===== config.mk =====
export PLATFORM = ihp-sg13g2
export DESIGN_NAME = chip8_keypad_scanner
export DESIGN_NICKNAME = d
export VERILOG_FILES = /design/src/rtl/chip8_keypad_scanner.sv
export SDC_FILE = /design/constraint.sdc
export NUM_CORES = 1
export LEC_CHECK = 0
export BUFFER_PORTS_ARGS = -buffer_cell sg13g2_buf_2
export CAP_MARGIN = 20
export CORE_AREA = 18 18 144 147
export CTS_CLUSTER_SIZE = 8
export DETAILED_ROUTE_END_ITERATION = 6
export DIE_AREA = 0 0 162 165
export PLACE_DENSITY = 0.75
export SYNTH_ARGS = -nofsm -noshare
export SYNTH_HDL_FRONTEND = slang
export SYNTH_SLANG_ARGS = --single-unit
export TNS_END_PERCENT = 1

===== constraint.sdc =====
create_clock -name clk -period 2.4 [get_ports clk]
set_clock_uncertainty 0.2 [all_clocks]
set_input_delay 0.12 -clock clk [delete_from_list [all_inputs] [get_ports clk]]
set_output_delay 0.12 -clock clk [all_outputs]
set_load 0.02 [all_outputs]

===== src/rtl/chip8_keypad_scanner.sv =====
// 4x4 hex keypad scanner feeding the chip8 core.
// Column strobe, row sync, per-key debounce and a newest-press latch.
module chip8_keypad_scanner #(
    parameter int COL_CYCLES     = 1000,
    parameter int DEBOUNCE_SCANS = 4
) (
    input  logic        clk,
    input  logic        reset_n,
    input  logic [3:0]  keypad_rows,
    output logic [3:0]  keypad_cols,
    input  logic        clear_newest_key_down,
    output logic [15:0] input_keys,
    output logic [4:0]  newest_key_down
);

    localparam int DW = $clog2(COL_CYCLES);
    localparam int CW = $clog2(DEBOUNCE_SCANS + 1);
    localparam logic [DW-1:0] DWELL_LAST = DW'(COL_CYCLES - 1);
    localparam logic [CW-1:0] DEB_LAST   = CW'(DEBOUNCE_SCANS - 1);
    localparam logic [4:0]    NO_KEY     = 5'd16;

    logic [3:0]    row_m;
    logic [3:0]    row_q;
    logic [3:0]    row_s;
    logic [DW-1:0] dwell;
    logic [1:0]    col_idx;
    logic [1:0]    col_nxt;
    logic          sample;

    logic [CW-1:0] deb_cnt [16];
    logic [CW-1:0] cnt_nxt [16];
    logic [15:0]   keys_nxt;
    logic [15:0]   rise;
    logic [4:0]    newest_nxt;

    function automatic logic [3:0] key_at(
        input logic [1:0] r,
        input logic [1:0] c
    );
        logic [3:0] v;
        case ({r, c})
            4'b00_00: v = 4'h1;
            4'b00_01: v = 4'h2;
            4'b00_10: v = 4'h3;
            4'b00_11: v = 4'hC;
            4'b01_00: v = 4'h4;
            4'b01_01: v = 4'h5;
            4'b01_10: v = 4'h6;
            4'b01_11: v = 4'hD;
            4'b10_00: v = 4'h7;
            4'b10_01: v = 4'h8;
            4'b10_10: v = 4'h9;
            4'b10_11: v = 4'hE;
            4'b11_00: v = 4'hA;
            4'b11_01: v = 4'h0;
            4'b11_10: v = 4'hB;
            default:  v = 4'hF;
        endcase
        return v;
    endfunction

    assign row_s   = ~row_q;
    assign sample  = (dwell == DWELL_LAST);
    assign col_nxt = col_idx + 2'd1;

    // Rows are asynchronous to clk; two flops before any decision.
    always_ff @(posedge clk or negedge reset_n) begin
        if (!reset_n) begin
            row_m <= 4'b1111;
            row_q <= 4'b1111;
        end else begin
            row_m <= keypad_rows;
            row_q <= row_m;
        end
    end

    always_ff @(posedge clk or negedge reset_n) begin
        if (!reset_n) begin
            dwell       <= '0;
            col_idx     <= 2'd0;
            keypad_cols <= 4'b1110;
        end else if (sample) begin
            dwell       <= '0;
            col_idx     <= col_nxt;
            keypad_cols <= ~(4'b0001 << col_nxt);
        end else begin
            dwell <= dwell + 1'b1;
        end
    end

    always_comb begin
        logic [3:0] k;
        k        = 4'h0;
        keys_nxt = input_keys;
        rise     = '0;
        for (int i = 0; i < 16; i++) cnt_nxt[i] = deb_cnt[i];
        if (sample) begin
            for (int r = 0; r < 4; r++) begin
                k = key_at(2'(r), col_idx);
                if (row_s[r] == input_keys[k]) begin
                    cnt_nxt[k] = '0;
                end else if (deb_cnt[k] == DEB_LAST) begin
                    keys_nxt[k] = row_s[r];
                    rise[k]     = row_s[r];
                    cnt_nxt[k]  = '0;
                end else begin
                    cnt_nxt[k] = deb_cnt[k] + 1'b1;
                end
            end
        end
    end

    // A fresh press outranks a clear; the lowest hex value wins ties.
    always_comb begin
        newest_nxt = newest_key_down;
        if (clear_newest_key_down) newest_nxt = NO_KEY;
        for (int i = 15; i >= 0; i--) begin
            if (rise[i]) newest_nxt = 5'(i);
        end
    end

    always_ff @(posedge clk or negedge reset_n) begin
        if (!reset_n) begin
            input_keys      <= '0;
            newest_key_down <= NO_KEY;
            for (int i = 0; i < 16; i++) deb_cnt[i] <= '0;
        end else begin
            input_keys      <= keys_nxt;
            newest_key_down <= newest_nxt;
            for (int i = 0; i < 16; i++) deb_cnt[i] <= cnt_nxt[i];
        end
    end

endmodule


==> run_results.csv, run 1 <==
group,metric,value,unit
layout,final_common_cell,"dfrbpq_1",
layout,final_cell_mix,"dfrbpq_1, nand2_1, o21ai_1",
place,gp_congestion,0.488,
synth,ys_types,35,
detailed_routing,drtIter0Drc,227,
detailed_routing,vias,3637,
sta,worst_pin_slew,482,ps
critical_path,crit_fanout,8,
layout,num-fill-cells,838,
critical_path,crit_start,"col_idx[0]",
place,dp.cells,512,
clocking,clk_path_buf_depth,2,
job,max_cap_violations,0,
sta,finalSetupViolations,0,
critical_path,worstReg2RegStart,"col_idx[0]",
layout,design_area,0.00932,mm^2
floorplanning,start_util,54.0,%
floorplanning,core,0.0157,mm^2
detailed_routing,dr_wl_metal4,782,um
detailed_routing,viasPerCell,6.71,
synth,yosysSeqAreaShare,53.8,%
clocking,cts.sinks,93,
layout,fin_nets,548,
global_route,antenna_found_initial,0,
layout,layout-drive-gt1-share,11.8,%
critical_path,crit_path_top_delay_cell,"buf_1",
global_route,grt_max_degree,17,
layout,antennaDiodeCount,0,
clocking,cts_tree,"built",
critical_path,end_kind,"flop",
place,io_buffers,31,
place,place_area,0.00875,mm^2
sta,setup_tns,0,ps
sta,period_minus_slack,2090,ps
sta,period_share,86.9,%
floorplanning,die_w,162,um
detailed_routing,wl_per_cell,26.8,um
layout,area_growth,10.0,%
sta,clock.fmax,0.479,GHz
synth,synth_area_leaders,"dfrbpq_1, o21ai_1, nand2_1",
synth,syn_avg_cell_area,18.3,um^2
global_route,grt_pass1_wl,23.4,mm
floorplanning,tap_cells,0,
sta,timing_hold_violations_final,0,
min_path,whs_path_depth,3,
min_path,min_path_type,"primary input to flop",
status,outcome,"finished, violations left",
critical_path,cp-start-kind,"flop",
floorplanning,die_area,0.0267,mm^2
clocking,ctsRootBufferMaster,"buf_4",
critical_path,reg2regPathDepth,8,
synth,yosysWarnings,1,
sta,drv_fanout,1,
clocking,clkLatencyLatePin,340,ps
clocking,cts_buffers,17,
synth,synth_largest_area_cell,"dfrbpq_1",
min_path,min_from,"keypad_rows[2]",
critical_path,critPathMaxStageDelay,300,ps
status,violations,"max-fanout violations",
sta,relSlewSlack,80.8,%
clocking,cts_setup_buffers,0,
synth,synth_nets,470,
synth,synth_top_area_share,53.8,%
place,dp_hpwl,11.1,mm
critical_path,arrival,2110,ps
detailed_routing,ant_nets,0,
critical_path,worstSetupPathType,"flop to flop",
detailed_routing,firstDrtPassIters,4,
critical_path,path_cells,"buf_1 -> mux4_1 -> nor3_2 -> a22oi_1 -> a221oi_1 -> or3_1 -> a21o_2 -> mux2_1",
layout,instances_no_fill,542,
synth,postSynthCellCount,463,
global_route,grt_pass1_vias,3654,
clocking,path_clk_slew,40,ps
power_and_ir_drop,ir_drop,4440,uV
floorplanning,ios,32,
sta,holdWs,45.9,ps
power_and_ir_drop,p_leak,441,nW
critical_path,required,2420,ps
clocking,htree_levels,4,
global_route,grt-ovfl-total,0,
power_and_ir_drop,power.density,325,mW/mm^2
floorplanning,dieHeight,165,um
floorplanning,rows,33,
synth,syn_area,0.00847,mm^2
global_route,grtUsageTotal,7.70,%
sta,slew_violations,0,
detailed_routing,drc,0,
sta,rsz0062_at_grt,"no",
synth,ys_seq_elements,93,
detailed_routing,wl_metal3,6.26,mm
detailed_routing,wirelength,14.5,mm
detailed_routing,wl_metal2,7.47,mm
[state kept, by name, indices dropped and copies added, names as in the netlist]
signal           cells
input_keys          16
dwell               10
deb_cnt             48
row_q                4
newest_key_down      5
keypad_cols          4
row_m                4
col_idx              2
[worst paths after layout]
kind / endpoint / slack [ps]
max in group asynchronous: deb_cnt[27] / 1220
min in group asynchronous: dwell[0] / 210
max: newest_key_down[0] / 310
max reg2reg: newest_key_down[0] / 310
min: row_m[2] / 50
min reg2reg: deb_cnt[2] / 80
[layout make-up]
class / count / area (um^2) / share of cell area, %
clock inverter: 3 / 16.3 / 0.175
timing repair buffer: 88 / 795 / 8.53
inverter: 23 / 125 / 1.34
sequential: 93 / 4560 / 48.9
multi-input combinational: 318 / 3430 / 36.9
clock buffer: 17 / 392 / 4.21
[power breakdown]
part,switching (mW),internal (mW)
Clock,0.373,0.507
Combinational,0.0347,0.0204
Sequential,0.00168,2.09
[critical path: cells and delay by family (launching register included)]
family | cells | cell delay [ps]
buf+inv | 1 | 300
flops | 1 | 270
compound gates | 3 | 490
simple gates | 2 | 320
mux | 2 | 400
[synth_stat cells]
cell type,n
dfrbpq_1,93
nand2_1,87
o21ai_1,80
inv_1,23
nor2_1,22
nand3_1,17
buf_1,16
mux4_1,16
xnor2_1,12
a21oi_1,10
nand2b_1,8
xor2_1,7
and2_1,6
mux2_1,6
nand3b_1,6
nand4_1,6
buf_2,5
buf_8,5
nor3_1,5
a22oi_1,4
nand2_2,4
nor2b_1,4
nor3_2,4
a21o_1,3
a221oi_1,2
buf_4,2
nor4_1,2
a21o_2,1
and2_2,1
and3_1,1
and3_2,1
and4_1,1
buf_16,1
or2_1,1
or3_1,1
[repair_timing]
action	in CTS	in global routing
hold buffers	10	0
gates resized for setup	0	0
endpoints found under the hold margin	16	0
[routing by layer]
metal,global-route usage (%),up-vias,part of all wire [%]
Metal4,0.712,0,5.4
Metal3,11.8,122,43
Metal1,-,1833,-
Metal5,0,-,0
Metal2,19.3,1682,51
[cell families (layout without fill, tap and decap cells)]
| family | count (synthesis) | after routing | synth area share [%] |
|---|---|---|---|
| buffers and inverters | 52 | 131 | 5.66 |
| AOI/OAI and AO/OA | 100 | 100 | 11.1 |
| xor gates and xnor gates | 19 | 19 | 3.26 |
| DFF | 93 | 93 | 53.8 |
| and+or+nand+nor | 177 | 177 | 17.7 |
| muxes | 22 | 22 | 8.48 |
[metrics by stage]
stage          worst slack (ps)  utilization (%)  power, mW
6_report                    314             59.4       3.03
5_1_grt                     162             59.4       3.11
4_1_cts                     340             59.4       3.04
3_5_place_dp                346             55.8       2.16
3_3_place_gp                379             55.8       2.16
2_1_floorplan               699                -       2.13
No activity file was read; power rests on OpenSTA's default activity.
==> inputs of run 2 (changes only) <==
ABC_AREA = 1   (was not set)
CORE_AREA = 18 18 162 165   (was 18 18 144 147)
DIE_AREA = 0 0 180 183   (was 0 0 162 165)
PLACE_DENSITY = not set   (was 0.75)
RECOVER_POWER = 50   (was not set)
==> run 2 against run 1 <==
  * Count of clock-buffer cells in the layout did not move
  * Sequential power barely moved
  * Final cell count rose by 30%
  * Non-clock buffer count rose by 2
  * Routed wire length rose by 23%
  * Maximum frequency fell by 3.2%
  * Sequential share of layout area fell by 4.6 points
  * Largest power group unchanged
  * Register-to-register slack got worse by 70 ps
  * The run still ends with max-fanout violations unresolved
  * Die area rose by 23%
  * Worst setup slack got worse by 70 ps
  * Critical path depth rose by 7
  * Design area rose by 10%
  * Largest cell class unchanged
==> run_results.csv, run 2 <==
group,metric,value,unit
detailed_routing,drtIter0Drc,247,
clocking,cts_resized,0,
synth,yosysMostFrequentCell,"nand2_1",
layout,final_cell_mix,"nand2_1, dfrbpq_1, inv_1",
global_route,grt-ovfl-total,0,
power_and_ir_drop,p_int,3.11,mW
global_route,grt_use_metal2,19.4,%
detailed_routing,ant_nets,0,
synth,syn_avg_cell_area,14.8,um^2
global_route,grt_pass1_wl,28.6,mm
synth,yosysSeqAreaShare,49.9,%
synth,synthFlopType,"dfrbpq_1",
synth,synth_top_area_share,49.9,%
detailed_routing,drc,0,
synth,synth_largest_area_cell,"dfrbpq_1",
layout,area_growth,12.7,%
clocking,cts.sinks,93,
critical_path,worstSetupPathType,"flop to flop",
clocking,htree_levels,4,
floorplanning,die_w,180,um
layout,fin_nets,710,
detailed_routing,wl_per_cell,25.3,um
synth,yosysWarnings,1,
synth,synth_nets,623,
sta,worst_pin_slew,356,ps
clocking,ctsRootBufferMaster,"buf_8",
critical_path,reg2regPathDepth,15,
floorplanning,start_util,44.3,%
floorplanning,rows,38,
sta,period_minus_slack,2160,ps
clocking,path_clk_slew,30,ps
layout,antennaDiodeCount,0,
power_and_ir_drop,swShare,14.1,%
global_route,grtUsageTotal,7.57,%
synth,ys_seq_elements,93,
layout,design_area,0.0103,mm^2
power_and_ir_drop,p_leak,693,nW
layout,num-fill-cells,1245,
sta,clock.fmax,0.464,GHz
synth,synth_area_leaders,"dfrbpq_1, nand2_1, o21ai_1",
floorplanning,ios,32,
place,place_area,0.00941,mm^2
critical_path,crit_fanout,8,
global_route,grt_busiest_layer,"Metal2",
min_path,whs_path_depth,1,
detailed_routing,viasPerCell,6.19,
place,io_buffers,31,
sta,finalSetupViolations,0,
layout,regArea,0.00456,mm^2
power_and_ir_drop,power.density,352,mW/mm^2
floorplanning,tap_cells,0,
layout,largest_reg_flops,48,
synth,syn_area,0.00914,mm^2
critical_path,regToRegEndpoint,"newest_key_down[0]",
job,max_cap_violations,0,
status,violations,"max-fanout violations",
global_route,antenna_found_initial,0,
synth,yosys-top-cells-count,"nand2_1, dfrbpq_1, inv_1, o21ai_1, nor2_1",
global_route,grt_pass1_vias,4421,
critical_path,required,2380,ps
sta,drv_fanout,1,
power_and_ir_drop,p_sw,509,uW
floorplanning,dieHeight,183,um
critical_path,end_kind,"flop",
power_and_ir_drop,ir_drop,5810,uV
sta,rsz0062_at_grt,"no",
sta,timing_hold_violations_final,0,
power_and_ir_drop,power,3.62,mW
place,gp_congestion,0.466,
global_route,grt_max_degree,17,
synth,ys_types,34,
sta,relSlewSlack,85.8,%
detailed_routing,wirelength,17.8,mm
power_and_ir_drop,power_frac_comb,1.6,%
floorplanning,core,0.0206,mm^2
critical_path,endpoint,"newest_key_down[0]",
clocking,cts_tree,"built",
critical_path,arrival,2130,ps
floorplanning,die_area,0.0329,mm^2
sta,period_share,89.8,%
clocking,cts_buffers,17,
detailed_routing,vias,4357,
synth,postSynthCellCount,616,
power_and_ir_drop,p_clk_share,40.6,%
clocking,clkLatencyLatePin,300,ps
critical_path,crit_start,"col_idx[0]",
layout,layout-drive-gt1-share,10.5,%
global_route,use_metal3,11.6,%
min_path,min_path_type,"flop to flop",
global_route,metal4_usage,0.317,%
layout,top_register,"deb_cnt",
layout,reg.largest.list,"deb_cnt (48), input_keys (16), dwell (10)",
place,dp_hpwl,13.9,mm
critical_path,worstReg2RegStart,"col_idx[0]",
critical_path,r2r_slack,240,ps
layout,final_common_cell,"nand2_1",
status,outcome,"finished, violations left",
sta,slew_violations,0,
power_and_ir_drop,p_seq_share,57.8,%
sta,setup_tns,0,ps
critical_path,cp-start-kind,"flop",
detailed_routing,firstDrtPassIters,4,
clocking,clk_path_buf_depth,2,
layout,multi_input_area,0.00373,mm^2
==> run 2: power groups by stage <==
stage / combinational (mW) / sequential [mW] / clock [mW]
2_1_floorplan: 0.0177 / 2.11 / 0
3_3_place_gp: 0.0477 / 2.11 / 0
3_5_place_dp: 0.0485 / 2.11 / 0
4_1_cts: 0.0584 / 2.09 / 1.49
5_1_grt: 0.0639 / 2.09 / 1.55
6_report: 0.0579 / 2.09 / 1.47
==> run 2: critical path: stages (launching register included) <==
cell and delay [ps]:
dfrbpq_1 260, buf_1 210, inv_4 80, nor2_2 170, nand2_1 90, o21ai_1 90
nor3_1 90, inv_1 60, nand2_2 110, nand2_1 70, nor4_1 70, nor2_1 70
nand3_1 120, nor2b_2 140, nand3_1 130, nand2_2 50
==> run 2: cell families after synthesis <==
| group | synth area share [%] |
|---|---|
| simple gates | 27.7 |
| compound gates | 11.9 |
| buf+inv | 9.31 |
| flops | 49.9 |
| xor+xnor | 1.27 |
==> run 2: layout make-up <==
cell class	instances	area share (%)
clock buffers	17	7.28
clock inverters	3	0.159
inverters	80	4.69
multi-input cells	421	36.2
flip-flops and latches	93	44.2
repair buffers	90	7.42
==> run 2: worst min-delay path by stage <==
stage                        start       end  slack [ps]
floorplan           keypad_rows[0]  row_m[0]         -30
global placement          row_m[3]  row_q[3]         -20
detailed placement        row_m[0]  row_q[0]         -20
CTS                       dwell[1]  dwell[1]          70
global route              dwell[1]  dwell[1]          80
finish                    dwell[1]  dwell[1]          70
==> run 2: through the flow <==
| step | setup WS, ps | hold slack, ps | util, % | instances |
|---|---|---|---|---|
| finish | 244 | 67.9 | 49.9 | 704 |
| global route | 18.5 | 78.6 | 49.9 | 704 |
| CTS | 230 | 70.5 | 50.1 | 703 |
| detailed placement | 247 | -15.8 | 45.6 | 673 |
| global placement | 243 | -16.2 | 45.6 | 673 |
| floorplan | 680 | -29.2 | - | 616 |
==> run 2: layer usage <==
metal | vias up | part of all wire, % | routed length (um)
Metal5 | - | 0.028 | 5
Metal4 | 2 | 3.9 | 702
Metal3 | 138 | 43 | 7710
Metal2 | 1979 | 53 | 9380
Metal1 | 2238 | - | -
==> run 2: timing repair <==
action,in CTS,in global routing
hold buffers,10,0
endpoints found under the hold margin,17,0
setup endpoints to repair,0,1
setup buffers,0,1
==> inputs of run 3 (changes only) <==
clock period = 2.3 ns   (was 2.4 ns; I/O delays follow)
==> run 3 against run 2 <==
  * The run still ends with max-fanout violations unresolved
  * Critical endpoint unchanged
  * Largest power group unchanged
  * Routed wire length increased by 3.4%
  * Core utilization increased by 0.41 points
  * Non-clock buffer count increased by 8
  * Critical path depth increased by 4
  * Maximum frequency increased by 2.3%
  * Critical path type unchanged
  * First-iteration DRC count decreased by 27%
==> run_results.csv, run 3 (same netlist as run 2, synthesis figures left out) <==
group,metric,value,unit
floorplanning,tap_cells,0,
status,violations,"max-fanout violations",
layout,reg.largest.list,"deb_cnt (48), input_keys (16), dwell (10)",
layout,area_growth,13.6,%
detailed_routing,vias,4401,
layout,top_register,"deb_cnt",
detailed_routing,viasPerCell,6.18,
power_and_ir_drop,power.density,364,mW/mm^2
clocking,ctsRootBufferMaster,"buf_8",
floorplanning,core,0.0206,mm^2
detailed_routing,wl_per_cell,25.9,um
clocking,cts.sinks,93,
floorplanning,die_w,180,um
place,gp_congestion,0.492,
critical_path,worstReg2RegStart,"col_idx[1]",
global_route,grtUsageTotal,7.74,%
sta,finalSetupViolations,0,
critical_path,r2r_slack,190,ps
detailed_routing,firstDrtPassIters,5,
min_path,min_from,"dwell[1]",
global_route,grt_max_degree,17,
detailed_routing,drtIter0Drc,180,
global_route,grt_busiest_layer,"Metal2",
global_route,grt_use_metal2,19.1,%
detailed_routing,wl_metal2,9.41,mm
global_route,antenna_found_initial,0,
critical_path,crit_fanout,8,
detailed_routing,ant_nets,0,
layout,largest_reg_flops,48,
sta,timing_hold_violations_final,0,
floorplanning,start_util,44.3,%
sta,period_share,91.6,%
sta,slew_violations,0,
min_path,min_path_type,"flop to flop",
layout,post-route-util,50.4,%
layout,design_area,0.0104,mm^2
critical_path,required,2280,ps
power_and_ir_drop,power,3.78,mW
critical_path,cp-start-kind,"flop",
sta,worst_pin_slew,334,ps
sta,rsz0062_at_grt,"no",
layout,antennaDiodeCount,0,
global_route,use_metal3,12.6,%
place,place_area,0.00947,mm^2
critical_path,regToRegEndpoint,"newest_key_down[0]",
global_route,metal4_usage,0.0138,%
floorplanning,rows,38,
sta,setup_tns,0,ps
detailed_routing,wl_metal3,8.33,mm
clocking,htree_levels,4,
layout,layout-drive-gt1-share,11.2,%
place,preCtsSetupSlack,207,ps
min_path,hold_end,"dwell[1]",
floorplanning,dieHeight,183,um
clocking,clk_path_buf_depth,2,
sta,period_minus_slack,2110,ps
layout,num-fill-cells,1183,
sta,holdWs,68.9,ps
sta,clock.fmax,0.475,GHz
layout,instances_no_fill,712,
power_and_ir_drop,p_leak,698,nW
layout,fin_nets,718,
detailed_routing,wirelength,18.4,mm
power_and_ir_drop,ir_drop,15000,uV
clocking,path_clk_slew,30,ps
detailed_routing,drc,0,
global_route,grt_pass1_wl,29.4,mm
clocking,clkLatencyLatePin,300,ps
place,io_buffers,31,
sta,setup_ws,193,ps
detailed_routing,dr_wl_metal4,615,um
sta,relSlewSlack,86.7,%
status,outcome,"finished, violations left",
clocking,cts_buffers,17,
critical_path,arrival,2080,ps
layout,final_common_cell,"nand2_1",
critical_path,reg2regPathDepth,19,
min_path,whs_path_depth,1,
place,dp.cells,679,
sta,drv_fanout,1,
floorplanning,die_area,0.0329,mm^2
critical_path,end_kind,"flop",
global_route,grt-ovfl-total,0,
critical_path,worstSetupPathType,"flop to flop",
clocking,cts_tree,"built",
floorplanning,ios,32,
job,max_cap_violations,0,
layout,final_cell_mix,"nand2_1, dfrbpq_1, buf_1",
place,dp_hpwl,14.3,mm
global_route,grt_pass1_vias,4564,
run 3: report_power, final:
part / switching [mW] / total [mW] / internal [mW]
clock: 0.488 / 1.53 / 1.04
sequential: 0.00266 / 2.19 / 2.18
combinational: 0.0397 / 0.0615 / 0.0218
run 3: area by class of cell:
class	instances	area, um^2	area share (%)
Timing Repair Buffer	98	847	8.16
Sequential cell	93	4560	43.9
Clock buffer	17	749	7.22
Multi-Input combinational cell	421	3730	35.9
Inverter	80	483	4.65
Clock inverter	3	16.3	0.157
run 3: metal layers:
| layer | vias to the layer above | share of wire [%] |
|---|---|---|
| Metal5 | - | 0.27 |
| Metal4 | 2 | 3.3 |
| Metal3 | 95 | 45 |
| Metal2 | 2042 | 51 |
| Metal1 | 2262 | - |
run 3: repair_timing:
action	CTS	global route
resized for setup	0	3
setup buffers	0	3
setup endpoints to repair	0	1
endpoints found under the hold margin	17	0
hold buffers	10	0
run 3: worst max-delay path: stages, from the launching register on:
cell      delay, ps
dfrbpq_1        270
nor2_2          120
buf_2           150
inv_2            90
nor2_1           50
nor2_1           60
nand2_1          70
nor2_1          110
nand3_1         240
inv_2           110
a22oi_1          90
nand2_2          60
nand2_2          50
nand2_2          30
nand2_1          80
nand2_2          40
nand2_2          50
nand2_2          40
nand2_2          50
nand2_2          30
run 3: worst max-delay path by stage:
stage / from / endpoint / slack [ps]
after global placement: col_idx[1] / deb_cnt[38] / 250
after CTS: col_idx[0] / newest_key_down[0] / 190
after global routing: col_idx[1] / newest_key_down[0] / 7
after floorplan: col_idx[1] / newest_key_down[0] / 580
final: col_idx[1] / newest_key_down[0] / 190
after detailed placement: col_idx[0] / newest_key_down[0] / 210
